==> src/rtl/serial_add_sub.sv <==
// Bit-serial adder/subtractor: one full-adder slice per cycle, LSB first.
// Results and flags are held from one completed operation until the next completes.
module serial_add_sub #(
    parameter int unsigned WIDTH = 32
) (
    input  logic             clk,
    input  logic             rst,
    input  logic             in_valid,
    output logic             in_ready,
    input  logic [WIDTH-1:0] op_a,
    input  logic [WIDTH-1:0] op_b,
    input  logic             sub,
    output logic             out_valid,
    input  logic             out_ready,
    output logic [WIDTH-1:0] result,
    output logic             carry_out,
    output logic             overflow,
    output logic             zero
);

    localparam int unsigned CW = $clog2(WIDTH) + 1;

    localparam logic [1:0] IDLE = 2'd0;
    localparam logic [1:0] RUN  = 2'd1;
    localparam logic [1:0] DONE = 2'd2;

    logic [1:0]       state_q;
    logic [1:0]       state_d;
    logic [WIDTH-1:0] a_q;
    logic [WIDTH-1:0] b_q;
    logic [WIDTH-2:0] sum_q;
    logic             carry_q;
    logic [CW-1:0]    cnt_q;

    logic             last_c;
    logic             sum_c;
    logic             cout_c;
    logic [WIDTH-1:0] res_c;

    // Single full-adder slice on the current LSBs; partial sum fills from the MSB side
    always_comb begin
        sum_c  = a_q[0] ^ b_q[0] ^ carry_q;
        cout_c = (a_q[0] & b_q[0]) | (a_q[0] & carry_q) | (b_q[0] & carry_q);
        res_c  = {sum_c, sum_q};
        last_c = (cnt_q == CW'(WIDTH - 1));
    end

    // Next-state logic
    always_comb begin
        state_d = state_q;
        case (state_q)
            IDLE:    if (in_valid)  state_d = RUN;
            RUN:     if (last_c)    state_d = DONE;
            DONE:    if (out_ready) state_d = IDLE;
            default:                state_d = IDLE;
        endcase
    end

    // State, datapath and registered outputs
    always_ff @(posedge clk) begin
        if (rst) begin
            state_q   <= IDLE;
            in_ready  <= 1'b1;
            out_valid <= 1'b0;
            a_q       <= '0;
            b_q       <= '0;
            sum_q     <= '0;
            carry_q   <= 1'b0;
            cnt_q     <= '0;
            result    <= '0;
            carry_out <= 1'b0;
            overflow  <= 1'b0;
            zero      <= 1'b1;
        end else begin
            state_q   <= state_d;
            in_ready  <= (state_d == IDLE);
            out_valid <= (state_d == DONE);
            case (state_q)
                IDLE: begin
                    if (in_valid) begin
                        a_q     <= op_a;
                        b_q     <= op_b ^ {WIDTH{sub}};
                        carry_q <= sub;
                        cnt_q   <= '0;
                    end
                end
                RUN: begin
                    a_q     <= a_q >> 1;
                    b_q     <= b_q >> 1;
                    sum_q   <= res_c[WIDTH-1:1];
                    carry_q <= cout_c;
                    cnt_q   <= cnt_q + CW'(1);
                    if (last_c) begin
                        result    <= res_c;
                        zero      <= (res_c == '0);
                        carry_out <= cout_c;
                        overflow  <= carry_q ^ cout_c;
                    end
                end
                default: ;
            endcase
        end
    end

endmodule

==> config.mk <==
export PLATFORM = asap7
export DESIGN_NAME = serial_add_sub
export DESIGN_NICKNAME = d
export VERILOG_FILES = /design/src/rtl/serial_add_sub.sv
export SDC_FILE = /design/constraint.sdc
export NUM_CORES = 1
export LEC_CHECK = 0
export BUFFER_PORTS_ARGS = -buffer_cell BUFx3_ASAP7_75t_R
export CAP_MARGIN = 20
export CORE_MARGIN = 2.5
export CORE_UTILIZATION = 52
export CORNER = TC
export CTS_CLUSTER_SIZE = 8
export DETAILED_ROUTE_END_ITERATION = 8
export GPL_TIMING_DRIVEN = 1
export MAX_ROUTING_LAYER = M5
export PLACE_DENSITY = 0.86
export SYNTH_ARGS = -nofsm -noshare
export SYNTH_HDL_FRONTEND = slang
export SYNTH_SLANG_ARGS = --single-unit
==> constraint.sdc <==
# times in ps, capacitances in fF
create_clock -name clk -period 760 [get_ports clk]
set_clock_uncertainty 15 [all_clocks]
set_input_delay 114 -clock clk [delete_from_list [all_inputs] [get_ports clk]]
set_output_delay 114 -clock clk [all_outputs]
set_load 1 [all_outputs]
# Word-level counts from Yosys, hierarchy flattened
# Index checks and enable logic that the tools add are counted.
# word_totals
register_bits	141
latchBits	0
mem_bits_rw	0
mem_bits_ro	0
output_inout_bits	37
word_cells	45
n_memories	0
# op_classes
addsub	1
n_mul	0
n_div	0
magnitude_cmp	0
eq_ne	5
shifts	0
mux	12
bitwise_logic	9
reduce_logical	6
# ops
cell	count
one-hot mux 32 bit (2 select lines)	2
two-way mux 32 bit	2
logical NOT 32 bit	1
bitwise XOR 32 bit	1
one-hot mux 6 bit (2 select lines)	1
adder 6 x 1 -> 6 bit, second input constant	1
equality test 6 x 5 -> 1 bit, second input constant	1
two-way mux 2 bit	3
two-way mux 6 bit	1
one-hot mux 2 bit (3 select lines)	1
equality test 2 bit, second input constant	2
logical NOT 2 bit	2
AND reduction 2 bit	2
AND 1 bit	3
bitwise XOR 1 bit	3
equality test 2 x 1 -> 1 bit, second input constant	1
inequality test 2 bit, second input constant	1
bitwise OR 1 bit	2
one-hot mux 1 bit (2 select lines)	1
nonzero test 2 bit	1
two-way mux 1 bit	1

# Depth between registers and ports, before layout
# logic_depth
word_depth	4
depth_mapped	8
mapped_depth_nobuf	5

# Worst setup path before layout
# No wires, ideal clock.
# synth_path
kind	input to register
startpoint	in in_valid
endpoint	reg b_q[11]
setup_ps	18.0
t_arrival_ps	265.3
setup_slack_ps	461.7
stages	6
path_cell_list	BUFx2 > OA21x2 > BUFx2 > BUFx3 > NOR2x1 > OA21x2
# synth_between
elab_chain_cells	2
# synth_lines
item	line	rtl
start: declaration	8	input logic in_valid,
inequality test 2 bit (no line)	--	
AND reduction 2 bit (no line)	--	
end signal: assignment	82	b_q <= op_b ^ {WIDTH{sub}};
end signal: assignment	89	b_q <= b_q >> 1;
end: declaration	30	logic [WIDTH-1:0] b_q;
# Every way passes these cells.
# A chain may end at the register's enable or synchronous reset.

==> run metrics <==
aggregate routed wire length 1.91 mm; Setup TNS 0 ps; Initial DRT Pass Iterations 5; Startpoint Class register; CP Max Fanout 68; clock-pin slew on the worst setup and hold paths 15 ps; DR WL/cell 2.10 um; max_slew headroom 20.8%; largest net degree at the start of global routing 69; Die ar. 350 um2; Syn Nets 803; largest family of logic cells by synthesized area compound AO/OA/AOI/OAI gates; residual DRC count 0; DR vias/cell 7.42; RSZ-0062 raised after global routing no; area of the core 184 um2; post-route ant nets 0; GRT Util Overall 8.56%; vias in the first global route 6120; port bufs 105; sequential element share of the synthesized area 41.7%; xor/xnor share of the synthesized area 5.41%; syn_area_per_cell 0.133 um2; prevailing post-synth register cell DFFHQNx1; # diodes 0; Final Setup Violations 0; CTS max path bufs 2; CTS tree built; Post-CTS Hold Fix Bufs 0; status finished, final reports clean; ranking of synthesized cells by area DFFHQNx1 (42%), OA211x2 (8.0%), INVx1 (5.4%), XOR2x2 (5.4%), BUFx2 (4.3%); cts bufs inserted 17; fmax 1940 MHz; Non-Filler Instances 907; Synth warnings 1; I/O Pins 106; max cap viols 0; # placed instances 875; clk root buf BUFx4; clk sinks 140; area share of fa/ha/maj cells after synthesis 0.209%; Tightest Pin Transition 253 ps; critical path class register to register; 1st-iter DRT viols 341; worst skew pair latency 84 ps; Worst Hold Depth 3; simple logic cell fraction of the synthesized area 9.72%; leakage 100 nW; Cells after Synth 733; kind of path behind the tightest hold check primary input to register; Worst EP required 821 ps; Post-CTS Resized 0; fraction of layout cells with a size suffix above 1 36.1%; fin. max-slew vios 0; number of H-tree levels 4; placer's final routability congestion estimate 0.586; R2R depth 6; period utilization 67.8%; async set-reset flop share out of synthesis 0%; PD cells 5220 nW/um2; Period minus WS final 516 ps; hpwl dp 1.30 mm; setup repair bufs after CTS 0; chip width 18.7 um; vias 6733; Total Nets Final 864; top cell type by total area after synthesis DFFHQNx1; FF+latch count, synth 140; Cell Chain, Critical Path BUFx3 > INVx1 > OR5x1 > BUFx3 > OR2x2 > OA211x2; first-pass GRT wire length 3.00 mm; complex-gate fraction of the synthesized area 32.1%; Die H 18.7 um; CP Capture Type register; CP arrival 577 ps; CP most frequent cell BUFx3; area grow syn2layout 14.3%; initial core utilization 53.1%; Worst path slowest cell INVx1; worst hold margin 38.8 ps; grt ovf 0; final hold violations 0; Synth cell types 28; max incr delay on CP 110 ps; Core Rows 50; Cell Area, Synth 97.8 um2; Yosys top cell area share 41.7%; Worst IR Drop VDD 2.03 mV
## critical path: cells and delay by family (launching register included)
| kind | cells | cell delay, ps |
|---|---|---|
| compound gates | 1 | 36 |
| flops | 1 | 55 |
| simple gates | 2 | 120 |
| buf+inv | 3 | 238 |
## path summary, 6_finish.rpt
check / start / slack, ps / to
setup reg to reg: out_valid / 244 / result[29]
hold / removal: op_a[5] / 39 / a_q[5]
hold reg to reg: a_q[25] / 45 / a_q[25]
setup / recovery: out_valid / 244 / result[29]
## sequential cells by signal (all words and copies together), names as in the netlist, 6 cells and up
name,cells
a_q,32
b_q,32
cnt_q,6
result,32
sum_q,31
## layout by cell type, fill, tap and decap left out, drive strengths merged
| master | netlist | routed |
|---|---|---|
| AOI211 | 2 | 2 |
| BUF | 69 | 135 |
| DFFHQN | 140 | 140 |
| NOR2 | 38 | 38 |
| NAND2 | 36 | 36 |
| OR2 | 4 | 4 |
| AND5 | 2 | 2 |
| AOI21 | 29 | 29 |
| AO221 | 26 | 26 |
| AO31 | 1 | 1 |
| AO21 | 36 | 36 |
| OA21 | 35 | 35 |
| FA | 1 | 1 |
| OR5 | 2 | 2 |
| OR3 | 5 | 5 |
| AND3 | 7 | 7 |
| OA211 | 67 | 67 |
| AND4 | 7 | 7 |
| AND2 | 4 | 4 |
| AO32 | 33 | 33 |
| AOI221 | 6 | 6 |
| OR4 | 1 | 1 |
| INV | 121 | 129 |
| OAI22 | 28 | 28 |
| XOR2 | 33 | 33 |
## layout make-up
type | count | area [um2]
Timing Repair Buffer | 111 | 9.71
Clock buffer | 24 | 5.96
Clock inverter | 8 | 0.656
Tap cell | 100 | 2.92
Sequential cell | 140 | 40.9
Multi-Input combinational cell | 403 | 46.5
Fill cell | 871 | 72.6
Inverter | 121 | 5.32
## synth_stat cells, drive strengths merged (4+ instances only)
master / count
NAND2: 36
OAI22: 28
XOR2: 33
AND3: 7
AOI221: 6
AND2: 4
OA211: 67
DFFHQN: 140
AO221: 26
AO21: 36
OA21: 35
BUF: 69
OR2: 4
AO32: 33
AOI21: 29
NOR2: 38
OR3: 5
AND4: 7
INV: 121
## metrics by stage
stage               cell area [um2]  setup slack [ps]  util (%)  power, mW
floorplan                      97.8               462         -      0.313
global placement                105               266      57.1      0.325
detailed placement              105               262      57.1      0.326
CTS                             112               257      60.7      0.586
global route                    112               234      60.7      0.596
finish                          112               244      60.7      0.585
## metal layers
metal,vias up,wire length [um],GRT usage (%)
M7,-,0,-
M6,0,0,-
M5,0,110,2.67
M4,75,258,3.40
M3,445,861,11.8
M2,3542,676,14.5
M1,2671,-,-
## where the power goes
| group | switching (mW) | internal (mW) | total (mW) |
|---|---|---|---|
| Clock | 0.0922 | 0.173 | 0.265 |
| Sequential | 0.00936 | 0.235 | 0.244 |
| Combinational | 0.0359 | 0.0390 | 0.0750 |
| Total | 0.137 | 0.447 | 0.585 |
## logic make-up after synthesis
kind of cell	count (synthesis)
AO/OA/AOI/OAI	263
XOR/XNOR	33
adder cells (fa/ha/maj)	1
buffers and inverters	190
flip-flops	140
AND/OR/NAND/NOR	106
(Power assumes the default switching activity.)
